`src/rtl/clk_div_monitor.sv`:
```
// Same-domain monitor for a divided clock: measures each div_clk phase at
// half-cycle resolution of in_clk, locks after consecutive good phases.
module clk_div_monitor #(
  parameter int EXP_HIGH = 5,
  parameter int EXP_LOW  = 5,
  parameter int LOCK_CNT = 4,
  parameter int CW       = 8
) (
  input  logic          in_clk,
  input  logic          in_rst,
  input  logic          div_clk,
  input  logic          en,
  input  logic          err_clr,
  output logic          locked,
  output logic          err,
  output logic [CW-1:0] hi_len,
  output logic [CW-1:0] lo_len,
  output logic [15:0]   rise_cnt,
  output logic [1:0]    state_dbg
);

  localparam int            GW       = (LOCK_CNT < 1) ? 1 : $clog2(LOCK_CNT + 1);
  localparam logic [CW-1:0] LEN_MAX  = '1;
  localparam logic [CW-1:0] EXP_HI_V = CW'(EXP_HIGH);
  localparam logic [CW-1:0] EXP_LO_V = CW'(EXP_LOW);
  localparam logic [GW-1:0] LOCK_V   = GW'(LOCK_CNT);

  typedef enum logic [1:0] {
    S_IDLE = 2'd0,
    S_SYNC = 2'd1,
    S_ACQ  = 2'd2,
    S_LOCK = 2'd3
  } state_t;

  // Tracking context threaded through the two half-cycle samples of a cycle.
  typedef struct packed {
    state_t        st;
    logic          lvl;
    logic [CW-1:0] len;
    logic [GW-1:0] good;
    logic [CW-1:0] hl;
    logic [CW-1:0] ll;
    logic [15:0]   rc;
    logic          err_set;
  } trk_t;

  state_t        st_q, st_d;
  logic          neg_s_q, neg_s_d;
  logic          run_lvl_q, run_lvl_d;
  logic [CW-1:0] run_len_q, run_len_d;
  logic [GW-1:0] good_q, good_d;
  logic          locked_q, locked_d;
  logic          err_q, err_d;
  logic [CW-1:0] hi_len_q, hi_len_d;
  logic [CW-1:0] lo_len_q, lo_len_d;
  logic [15:0]   rise_cnt_q, rise_cnt_d;
  trk_t          t0, t1, t2;

  function automatic trk_t step(input trk_t t_in, input logic s);
    trk_t t;
    logic eval;
    logic ok;
    logic stuck;
    t     = t_in;
    eval  = 1'b0;
    ok    = 1'b0;
    stuck = 1'b0;
    if (s == t.lvl) begin
      if (t.len != LEN_MAX) t.len = t.len + 1'b1;
      stuck = (t.len == LEN_MAX);
      eval  = stuck && (t.st != S_SYNC);
    end else begin
      if (s) t.rc = t.rc + 16'd1;
      if (t.st == S_SYNC) begin
        // The first phase after enabling is partial and never judged.
        t.st   = S_ACQ;
        t.good = '0;
      end else begin
        eval = 1'b1;
        if (t.lvl) begin
          ok   = (t.len == EXP_HI_V);
          t.hl = t.len;
        end else begin
          ok   = (t.len == EXP_LO_V);
          t.ll = t.len;
        end
      end
      t.lvl = s;
      t.len = CW'(1);
    end
    if (eval) begin
      case (t.st)
        S_ACQ: begin
          if (ok) begin
            t.good = t.good + 1'b1;
            if (t.good == LOCK_V) t.st = S_LOCK;
          end else begin
            t.good = '0;
          end
        end
        S_LOCK: begin
          if (!ok) begin
            t.err_set = 1'b1;
            t.st      = S_ACQ;
            t.good    = '0;
            if (stuck) t.len = '0;
          end
        end
        default: ;
      endcase
    end
    return t;
  endfunction

  always_comb begin
    neg_s_d = div_clk;
  end

  always_comb begin
    t0.st      = st_q;
    t0.lvl     = run_lvl_q;
    t0.len     = run_len_q;
    t0.good    = good_q;
    t0.hl      = hi_len_q;
    t0.ll      = lo_len_q;
    t0.rc      = rise_cnt_q;
    t0.err_set = 1'b0;
    t1 = step(t0, neg_s_q);
    t2 = step(t1, div_clk);

    st_d       = t2.st;
    run_lvl_d  = t2.lvl;
    run_len_d  = t2.len;
    good_d     = t2.good;
    hi_len_d   = t2.hl;
    lo_len_d   = t2.ll;
    rise_cnt_d = t2.rc;
    err_d      = t2.err_set ? 1'b1 : (err_clr ? 1'b0 : err_q);

    // Disabled or idle: follow the level only, keep lengths and err.
    if (!en || st_q == S_IDLE) begin
      st_d       = en ? S_SYNC : S_IDLE;
      run_lvl_d  = div_clk;
      run_len_d  = '0;
      good_d     = '0;
      hi_len_d   = hi_len_q;
      lo_len_d   = lo_len_q;
      rise_cnt_d = '0;
      err_d      = err_clr ? 1'b0 : err_q;
    end

    locked_d = (st_d == S_LOCK);
  end

  always_ff @(negedge in_clk or negedge in_rst) begin
    if (!in_rst) neg_s_q <= 1'b0;
    else         neg_s_q <= neg_s_d;
  end

  always_ff @(posedge in_clk or negedge in_rst) begin
    if (!in_rst) begin
      st_q       <= S_IDLE;
      run_lvl_q  <= 1'b0;
      run_len_q  <= '0;
      good_q     <= '0;
      locked_q   <= 1'b0;
      err_q      <= 1'b0;
      hi_len_q   <= '0;
      lo_len_q   <= '0;
      rise_cnt_q <= '0;
    end else begin
      st_q       <= st_d;
      run_lvl_q  <= run_lvl_d;
      run_len_q  <= run_len_d;
      good_q     <= good_d;
      locked_q   <= locked_d;
      err_q      <= err_d;
      hi_len_q   <= hi_len_d;
      lo_len_q   <= lo_len_d;
      rise_cnt_q <= rise_cnt_d;
    end
  end

  assign locked    = locked_q;
  assign err       = err_q;
  assign hi_len    = hi_len_q;
  assign lo_len    = lo_len_q;
  assign rise_cnt  = rise_cnt_q;
  assign state_dbg = st_q;

endmodule

```
`config.mk`:
```
export PLATFORM = ihp-sg13g2
export DESIGN_NAME = clk_div_monitor
export DESIGN_NICKNAME = d
export VERILOG_FILES = /design/src/rtl/clk_div_monitor.sv
export SDC_FILE = /design/constraint.sdc
export NUM_CORES = 1
export LEC_CHECK = 0
export BUFFER_PORTS_ARGS = -buffer_cell sg13g2_buf_2
export CORE_MARGIN = 17
export CORE_UTILIZATION = 25
export CTS_BUF_LIST = sg13g2_buf_2 sg13g2_buf_4 sg13g2_buf_8
export CTS_CLUSTER_DIAMETER = 120
export CTS_CLUSTER_SIZE = 4
export DETAILED_ROUTE_END_ITERATION = 8
export SETUP_SLACK_MARGIN = 0.1
export SLEW_MARGIN = 30
export SYNTH_ARGS = -nofsm -noshare
export SYNTH_HDL_FRONTEND = slang
export SYNTH_SLANG_ARGS = --single-unit
```
`constraint.sdc`:
```
create_clock -name in_clk -period 3.8 [get_ports in_clk]
set_input_delay 0 -clock in_clk [delete_from_list [all_inputs] [get_ports in_clk]]
set_output_delay 0 -clock in_clk [all_outputs]
set_load 0.02 [all_outputs]
```
==> results.json, run 1 <==
{
  "status": "completed",
  "synth_seq_cells": 49,
  "die_h_um": 191,
  "fp-row-count": 41,
  "leakage_nw": 1130,
  "vias": 3242,
  "final_nets": 493,
  "track_usage_pct": 4.71,
  "wire_per_inst_um": 25.9,
  "grt_setup_unrepaired": "yes",
  "ff2ff_path_depth": 8,
  "cts.sinks": 49,
  "max_stage_delay_ns": 0.23,
  "ant_nets": 0,
  "synthFlopType": "dfrbpq_1",
  "grt_antenna_before_repair": 0,
  "final_area_um2": 6660,
  "highest_layer": "Metal5",
  "route.detailed.drc": 0,
  "detail_route.iter0.violations": 212,
  "clockBufferDepth": 2,
  "synth_cell_types": 36,
  "crit_path_start_kind": "register",
  "n_antenna_cell": 0,
  "coreArea_um2": 24300,
  "synth_warnings": 1,
  "io_buffers": 40,
  "hold_path_end": "state_dbg[0]",
  "crit_type": "register to register",
  "multi_input_area_um2": 3290,
  "cts.htree.levels": 3,
  "powerDensity_nw_per_um2": 198,
  "reg2reg_slack_ns": 0.23,
  "setup_tns_ns": 0,
  "total_power_mw": 1.32,
  "slew_headroom_pct": 87.4,
  "placed_area_um2": 6340,
  "gp_congestion": 0.483,
  "hold_path.class": "primary input to register",
  "grt_pass1_wl_um": 20200,
  "ir_drop_v": 0.00326,
  "grt_pass1_vias": 3219,
  "cts_tree": "done",
  "fillers": 1665,
  "die-area_um2": 36600,
  "clk_latency_ns": 0.21,
  "crit_arrival_ns": 3.63,
  "cp_slowest_cell": "and3_1",
  "required_ns": 3.86,
  "synth_cells": 437,
  "crit_top_cell": "nor4_2",
  "clockRootBuffer": "buf_8",
  "grt_max_degree": 9,
  "syn_area_um2": 6180,
  "dr.pass1.iters": 4,
  "clk_pin_slew_ns": 0.03,
  "dieWidth_um": 191,
  "min_from": "en",
  "drv_slew": 0,
  "seq_area_um2": 2400,
  "drive_gt1_share_pct": 14.0,
  "drv_fanout": 0,
  "start_util_pct": 25.4,
  "seq_area_frac_synth_pct": 38.8,
  "cts_inserted_buffers": 9,
  "finalWirelength_um": 12800,
  "whs_ns": 0.0607,
  "crit_chain": "xor2_1, buf_2, nor4_2, nand2_2, o21ai_1, and3_1, a21o_2, nor4_2",
  "tap_cells": 0,
  "ios": 41,
  "wl_metal2_um": 6640,
  "syn_nets": 442,
  "wl_metal3_um": 5760,
  "vias_per_cell": 6.58,
  "finalSetupViolCount": 0,
  "finalHoldViolations": 0,
  "tightest_slew_ns": 0.316,
  "area_growth_pct": 7.69,
  "grt-ovfl-total": 0,
  "cp_max_fo": 8,
  "synth_area_per_cell_um2": 14.1,
  "rr_startpoint": "neg_s_q",
  "wl_metal4_um": 366,
  "cap_violations": 0,
  "fin_skew_ns": 0.0353,
  "dp_hpwl_um": 10000,
  "reg2reg_to": "run_len_q[4]",
  "end_kind": "register",
  "min_path_cells": 3
}
==> per-layer routing <==
layer / vias up / track usage (%)
Metal5: - / 0
Metal1: 1641 / -
Metal2: 1502 / 11.5
Metal4: 2 / 0
Metal3: 97 / 7.71
==> through the flow <==
stage	util [%]	cells	worst slack (ns)
final	27.4	493	0.226
after global routing	27.4	493	0.0878
after CTS	27.2	489	0.161
after detailed placement	26.1	472	0.200
after global placement	26.1	472	0.243
after floorplan	-	437	0.327
==> critical path: cells and delay by family (launching register included) <==
family	cells	cell delay [ns]
AOI/OAI and AO/OA	2	0.40
xor gates and xnor gates	1	0.12
buffers and inverters	1	0.14
DFF	1	0.20
and+or+nand+nor	4	0.66
==> state kept, by name (all words and copies together), names as in the netlist <==
| signal | count |
|---|---|
| err | 1 |
| good_q | 3 |
| hi_len | 8 |
| lo_len | 8 |
| locked | 1 |
| neg_s_q | 1 |
| rise_cnt | 16 |
| run_len_q | 8 |
| run_lvl_q | 1 |
| state_dbg | 2 |
==> cells in the mapped netlist (4+ instances only) <==
cell / instances / area share, %
and3_1: 7 / 1.4
or2_1: 4 / 0.59
nor3_1: 10 / 1.5
o21ai_1: 34 / 5.0
buf_8: 5 / 1.9
nor2_1: 60 / 7.0
nor2b_1: 13 / 1.9
xnor2_1: 8 / 1.9
xor2_1: 11 / 2.6
and4_1: 8 / 1.9
a21o_1: 7 / 1.4
buf_4: 4 / 0.94
buf_1: 19 / 2.2
nor4_1: 4 / 0.70
nand2b_1: 13 / 1.9
nand2_1: 34 / 4.0
a21oi_1: 37 / 5.4
nand4_1: 10 / 1.8
nor2_2: 4 / 0.70
buf_2: 9 / 1.3
and2_1: 25 / 3.7
dfrbpq_1: 49 / 39
a22oi_1: 11 / 1.9
inv_1: 11 / 0.97
nand3_1: 20 / 2.9
==> area by class of cell <==
type,count,area share (%)
repair buffers,78,9.84
inverters,10,0.817
clock inverters,8,0.654
multi-input cells,339,49.5
flip-flops and latches,49,36.0
clock buffers,9,3.19
==> how the worst max path moves through the flow <==
stage                     startpoint           end  slack, ns  cells after the start
after floorplan              neg_s_q  run_len_q[4]       0.33                     11
after global placement       neg_s_q  run_len_q[4]       0.24                      7
after detailed placement     neg_s_q  run_len_q[4]       0.20                      7
after CTS                    neg_s_q  run_len_q[4]       0.16                      7
after global routing         neg_s_q  run_len_q[4]       0.09                      9
final                        neg_s_q  run_len_q[4]       0.23                      8
==> logic make-up (layout without fill, tap and decap cells) <==
group | count (synthesis) | count (layout) | synth area share, %
AND/OR/NAND/NOR | 224 | 224 | 33.1
AO/OA/AOI/OAI | 94 | 94 | 15.0
flip-flops | 49 | 49 | 38.8
buffers and inverters | 49 | 105 | 8.10
XOR/XNOR | 19 | 19 | 4.46
multiplexers | 2 | 2 | 0.587
==> repair_timing <==
| action | CTS | global route |
|---|---|---|
| setup buffers | 0 | 4 |
| setup endpoints to repair | 0 | 14 |
| gates resized for setup | 0 | 3 |
| hold buffers | 1 | 0 |
| hold endpoints to repair | 1 | 0 |
==> power breakdown <==
| group | internal, mW | total (mW) | switching [mW] |
|---|---|---|---|
| clock network | 0.181 | 0.318 | 0.136 |
| logic | 0.0765 | 0.218 | 0.142 |
| registers | 0.764 | 0.783 | 0.0188 |
==> cells in the final DEF, fill, tap and decap left out, drive strengths merged <==
master       netlist  final
dfrbpq            49     49
a22oi             11     11
mux2               2      2
nor2b             15     15
xnor2              8      8
nand3             20     20
nand2b            13     13
a21o               8      8
buf               38     86
or2                4      4
and2              25     25
a21oi             38     38
dlygate4sd3        0      1
a221oi             3      3
nand2             35     35
nand4             10     10
inv               11     18
or3                1      1
xor2              11     11
or4                3      3
nor3              12     12
o21ai             34     34
nor2              64     64
nor4               7      7
and3               7      7
and4               8      8
Power figures use the tool's default switching activity.
==> inputs of run 2 (changes only) <==
--- a/config.mk
+++ b/config.mk
@@ -5,6 +5,7 @@
 export SDC_FILE = /design/constraint.sdc
 export NUM_CORES = 1
 export LEC_CHECK = 0
+export ABC_CLOCK_PERIOD_IN_PS = 3400
 export BUFFER_PORTS_ARGS = -buffer_cell sg13g2_buf_2
 export CORE_MARGIN = 17
 export CORE_UTILIZATION = 25
==> constraint.sdc (replaced) <==
create_clock -name in_clk -period 3.4 [get_ports in_clk]
set_input_delay 0 -clock in_clk [delete_from_list [all_inputs] [get_ports in_clk]]
set_output_delay 0 -clock in_clk [all_outputs]
set_load 0.02 [all_outputs]
==> run 2 against run 1 <==
- critical endpoint is now good_q[0]
- sequential share of layout area is 0.94 points lower
- clock skew shrank 0.0027 ns
- worst setup slack worse by 0.091 ns
- critical path depth is the same
- sequential power rose by 12%
- combinational power rose by 14%
- hold slack worse by 0.015 ns
- core utilization up 0.75 points
- die area did not move
==> results.json, run 2 (same netlist as run 1, synthesis figures left out) <==
{
  "min_from": "en",
  "drive_gt1_share_pct": 16.0,
  "cp_max_fo": 5,
  "hold_path.class": "primary input to register",
  "vias_per_cell": 6.32,
  "tap_cells": 0,
  "cts_tree": "done",
  "track_usage_pct": 4.64,
  "cts_inserted_buffers": 9,
  "grt-ovfl-total": 0,
  "clockBufferDepth": 2,
  "min_path_cells": 3,
  "ff2ff_path_depth": 8,
  "dp_hpwl_um": 10000,
  "hold_path_end": "state_dbg[0]",
  "wl_metal4_um": 331,
  "leakage_nw": 1110,
  "die-area_um2": 36600,
  "crit_type": "register to register",
  "cts.htree.levels": 3,
  "start_util_pct": 25.4,
  "ir_drop_v": 0.00490,
  "required_ns": 3.45,
  "placedCellCount": 477,
  "finalWirelength_um": 12800,
  "wl_metal3_um": 5590,
  "area_growth_pct": 10.7,
  "crit_path_start_kind": "register",
  "final_nets": 513,
  "gp_congestion": 0.468,
  "wl_metal2_um": 6910,
  "tightest_slew_ns": 0.321,
  "cts.sinks": 49,
  "finalSetupViolCount": 0,
  "fp-row-count": 41,
  "wire_per_inst_um": 25.0,
  "highest_layer": "Metal5",
  "grt_pass1_vias": 3167,
  "coreArea_um2": 24300,
  "detail_route.iter0.violations": 186,
  "ant_nets": 0,
  "setup_tns_ns": 0,
  "grt_pass1_wl_um": 19900,
  "largest_reg_flops": 16,
  "clk_pin_slew_ns": 0.04,
  "fin_skew_ns": 0.0325,
  "final_area_um2": 6840,
  "grt_antenna_before_repair": 0,
  "grt_setup_unrepaired": "yes",
  "reg2reg_to": "good_q[0]",
  "cap_violations": 0,
  "instances_no_fill": 513,
  "io_buffers": 40,
  "powerDensity_nw_per_um2": 217,
  "crit_arrival_ns": 3.31,
  "rr_startpoint": "neg_s_q",
  "clockRootBuffer": "buf_8",
  "layout_commonest_cell": "nor2_1",
  "dieWidth_um": 191,
  "die_h_um": 191,
  "clk_latency_ns": 0.21,
  "grt_max_degree": 9,
  "route.detailed.drc": 0,
  "drv_fanout": 0,
  "fin_util_pct": 28.1,
  "status": "completed",
  "slew_headroom_pct": 87.2,
  "dr.pass1.iters": 4,
  "reg2reg_slack_ns": 0.14,
  "ios": 41,
  "fillers": 1701,
  "n_antenna_cell": 0,
  "end_kind": "register",
  "vias": 3240,
  "drv_slew": 0,
  "finalHoldViolations": 0,
  "placed_area_um2": 6380,
  "whs_ns": 0.0455,
  "layout_common_cells": "nor2_1, dfrbpq_1, buf_2, buf_1"
}
## run 2: per-layer routing
metal	track usage [%]	up-vias
Metal1	-	1679
Metal2	11.8	1488
Metal3	7.29	71
Metal4	0	2
Metal5	0	-
## run 2: how the worst max path moves through the flow
stage	startpoint	end	slack, ns	depth (start not counted)
final	neg_s_q	good_q[0]	0.14	8
after global routing	neg_s_q	run_len_q[6]	0.03	10
after CTS	neg_s_q	locked	0.11	9
after detailed placement	neg_s_q	err	0.13	10
after global placement	neg_s_q	locked	0.14	9
after floorplan	neg_s_q	run_len_q[4]	0.13	11
## run 2: layout make-up
type	instances	area, um^2	share of cell area [%]
multi-input cells	339	3310	48.4
clock buffers	9	212	3.10
flip-flops and latches	49	2400	35.1
repair buffers	98	815	11.9
inverters	10	54.4	0.796
clock inverters	8	43.5	0.636
## run 2: through the flow
stage | worst slack [ns] | total power [mW]
3_5_place_dp | 0.134 | 1.13
5_1_grt | 0.0258 | 1.54
6_report | 0.136 | 1.48
3_3_place_gp | 0.139 | 1.12
2_1_floorplan | 0.127 | 1.04
4_1_cts | 0.105 | 1.48
## run 2: worst max-delay path, cell delays in order, from the launching register on
cell      delay [ns]
dfrbpq_2        0.20
xor2_1          0.15
buf_2           0.15
or4_1           0.18
nand4_1         0.12
or4_1           0.29
nand2b_2        0.16
nand2b_1        0.12
o21ai_1         0.05
## run 2: repair_timing
| action | in CTS | in global routing |
|---|---|---|
| setup buffers | 0 | 19 |
| gates cloned | 0 | 0 |
| resized for setup | 2 | 15 |
| hold endpoints to repair | 1 | 0 |
| endpoints found under the setup margin | 5 | 15 |
| pin swaps | 0 | 19 |
| hold buffers | 1 | 0 |
## run 2: power by group
part           switching [mW]  internal [mW]
logic                   0.157         0.0914
clock network           0.153          0.202
registers              0.0237          0.854
total                   0.334           1.15
==> inputs of run 3 (changes only) <==
--- a/config.mk
+++ b/config.mk
@@ -5,6 +5,7 @@
 export SDC_FILE = /design/constraint.sdc
 export NUM_CORES = 1
 export LEC_CHECK = 0
+export ABC_AREA = 1
 export ABC_CLOCK_PERIOD_IN_PS = 3400
 export BUFFER_PORTS_ARGS = -buffer_cell sg13g2_buf_2
 export CORE_MARGIN = 17
==> run 3 against run 2 <==
- largest power group unchanged
- largest cell class unchanged
- sequential cell count is the same
- the flow now finishes with violations (negative setup slack)
- design area is 18% higher
- critical path depth rose by 20
- sequential share of layout area shrank 5.4 points
- area after synthesis decreased by 9.2%
- synthesized cell count rose by 0.23%
- first-iteration DRC count grew 23%
- combinational power is 27% lower
- hold slack worse by 0.035 ns
- clock skew rose by 0.0019 ns
==> results.json, run 3 <==
{
  "status": "finished with violations",
  "violations": "negative setup slack",
  "drive_gt1_share_pct": 31.0,
  "synth_area_leaders": "dfrbpq_1, nand2_1, nor2_1, inv_1, o21ai_1",
  "seq_area_frac_synth_pct": 42.8,
  "n_antenna_cell": 0,
  "min_from": "err_clr",
  "grt_max_degree": 9,
  "clock_power_share_pct": 26.6,
  "grt_antenna_before_repair": 0,
  "end_kind": "register",
  "layout_common_cells": "buf_1, buf_2, nand2_1, inv_1, dfrbpq_1",
  "placed_area_um2": 6730,
  "cts.sinks": 49,
  "detail_route.iter0.violations": 228,
  "cap_violations": 0,
  "path_delay_family": "buffers and inverters",
  "tightest_slew_ns": 0.249,
  "die-area_um2": 33800,
  "synth_top_area_share_pct": 42.8,
  "finalHoldViolations": 0,
  "fillers": 1468,
  "start_util_pct": 25.5,
  "synthFlopType": "dfrbpq_1",
  "crit_path_start_kind": "register",
  "vias": 3607,
  "syn_area_um2": 5620,
  "coreArea_um2": 22000,
  "reg2reg_to": "rise_cnt[8]",
  "io_buffers": 40,
  "final_nets": 668,
  "combPwrFrac_pct": 13.3,
  "pwr-share-seq_pct": 60.1,
  "netlist_top_cells_count": "nand2_1, inv_1, nor2_1, dfrbpq_1, o21ai_1",
  "switching_power_uw": 278,
  "setup_tns_ns": -10.39,
  "hold_path.class": "primary input to register",
  "area_growth_pct": 44.1,
  "track_usage_pct": 5.39,
  "die_h_um": 184,
  "fin_skew_ns": 0.0344,
  "grt_pass1_vias": 3469,
  "ff2ff_path_depth": 28,
  "reg2reg_slack_ns": -0.58,
  "crit_arrival_ns": 4.03,
  "ant_nets": 0,
  "internal_power_mw": 1.08,
  "finalSetupViolCount": 31,
  "drv_slew": 0,
  "layout_commonest_cell": "buf_1",
  "dieWidth_um": 184,
  "synth_area_per_cell_um2": 12.8,
  "slew_headroom_pct": 90.1,
  "vias_per_cell": 5.40,
  "grt_pass1_wl_um": 21200,
  "multi_input_area_um2": 3030,
  "dr.pass1.iters": 4,
  "ios": 41,
  "route.detailed.drc": 0,
  "synth_warnings": 1,
  "required_ns": 3.45,
  "grt-ovfl-total": 0,
  "cts_inserted_buffers": 9,
  "cp_max_fo": 3,
  "cts_tree": "done",
  "synth_cell_types": 28,
  "final_area_um2": 8090,
  "synth_seq_cells": 49,
  "rr_startpoint": "neg_s_q",
  "fin_ws_ns": -0.582,
  "drv_fanout": 0,
  "gp_congestion": 0.465,
  "synth_most_common_cell": "nand2_1",
  "powerDensity_nw_per_um2": 168,
  "largest_reg_flops": 16,
  "clockBufferDepth": 2,
  "ir_drop_v": 0.00365,
  "wire_per_inst_um": 21.1,
  "min_path_cells": 3,
  "max_stage_delay_ns": 0.21,
  "cp_slowest_cell": "xor2_1",
  "synth_cells": 438,
  "syn_nets": 443,
  "hold_path_end": "err",
  "fp-row-count": 39,
  "cts.htree.levels": 3,
  "crit_type": "register to register",
  "clk_pin_slew_ns": 0.03,
  "path_buf_inv": 17,
  "startpoint": "neg_s_q",
  "seq_area_um2": 2400,
  "leakage_nw": 905,
  "tap_cells": 0,
  "finalWirelength_um": 14100,
  "clk_latency_ns": 0.21,
  "crit_top_cell": "nor2_2",
  "switching_share_pct": 20.4,
  "clockRootBuffer": "buf_8",
  "dp_hpwl_um": 9900,
  "yosysTopAreaCell": "dfrbpq_1",
  "grt_setup_unrepaired": "yes"
}
[run 3: changes by cell type in the layout (fill, tap and decap cells not counted), sizes merged, moves of 9 or more]
cell	delta
a21oi	-15
and2	-22
buf	+121
inv	+61
nand2	+61
nand2b	-9
xor2	-9
[run 3: metal layers]
metal	GRT usage (%)	vias up	wire [um]	part of all wire [%]
Metal5	0	-	7	0.050
Metal2	14.0	1565	7870	56
Metal3	8.20	138	5470	39
Metal4	0.0531	4	753	5.3
Metal1	-	1900	-	-
[run 3: worst max path at each step]
stage	end	slack, ns	cells past startpoint
final	rise_cnt[8]	-0.58	28
after global routing	rise_cnt[8]	-0.72	28
after CTS	rise_cnt[15]	-0.40	27
after detailed placement	rise_cnt[15]	-0.41	26
after global placement	rise_cnt[15]	-0.26	27
after floorplan	rise_cnt[15]	-0.23	28
[run 3: tightest hold or removal path, cell delays in order]
cell and delay (ns):
buf_2 0.05, nand2b_1 0.06, nand2_1 0.04
[run 3: kinds of logic (layout without fill, tap and decap cells)]
family	after synthesis	count (layout)	synth area share, %
compound gates	78	78	13.3
xor+xnor	13	13	3.36
buf+inv	78	308	8.50
flops	49	49	42.8
simple gates	220	220	32.1
[run 3: cell type report]
| class | instances | area share, % |
|---|---|---|
| flip-flops and latches | 49 | 29.7 |
| inverters | 71 | 5.54 |
| clock inverters | 8 | 0.538 |
| multi-input cells | 311 | 37.4 |
| clock buffers | 9 | 2.62 |
| repair buffers | 220 | 24.2 |
[run 3: stage by stage]
stage	std cells	total power, mW	util (%)	worst slack [ns]	hold slack, ns
3_5_place_dp	577	0.971	30.6	-0.406	0.120
5_1_grt	668	1.41	36.8	-0.716	0.0104
6_report	668	1.36	36.8	-0.582	0.0106
4_1_cts	645	1.35	34.7	-0.405	0.000836
3_3_place_gp	577	0.969	30.6	-0.261	0.119
2_1_floorplan	438	0.907	-	-0.233	0.0322
[run 3: timing repair]
item | 4_1_cts | 5_1_grt
setup buffers | 50 | 23
hold buffers | 2 | 0
endpoints found under the setup margin | 29 | 40
endpoints found under the hold margin | 2 | 0
gates resized for setup | 55 | 74
pin swaps | 29 | 49
[run 3: power by group through the flow]
stage                     combinational (mW)  clock (mW)  sequential [mW]
after CTS                              0.161       0.368            0.820
after floorplan                       0.0696     0.00220            0.835
final                                  0.181       0.363            0.819
after global placement                 0.139     0.00220            0.828
after detailed placement               0.142     0.00220            0.827
after global routing                   0.199       0.394            0.821
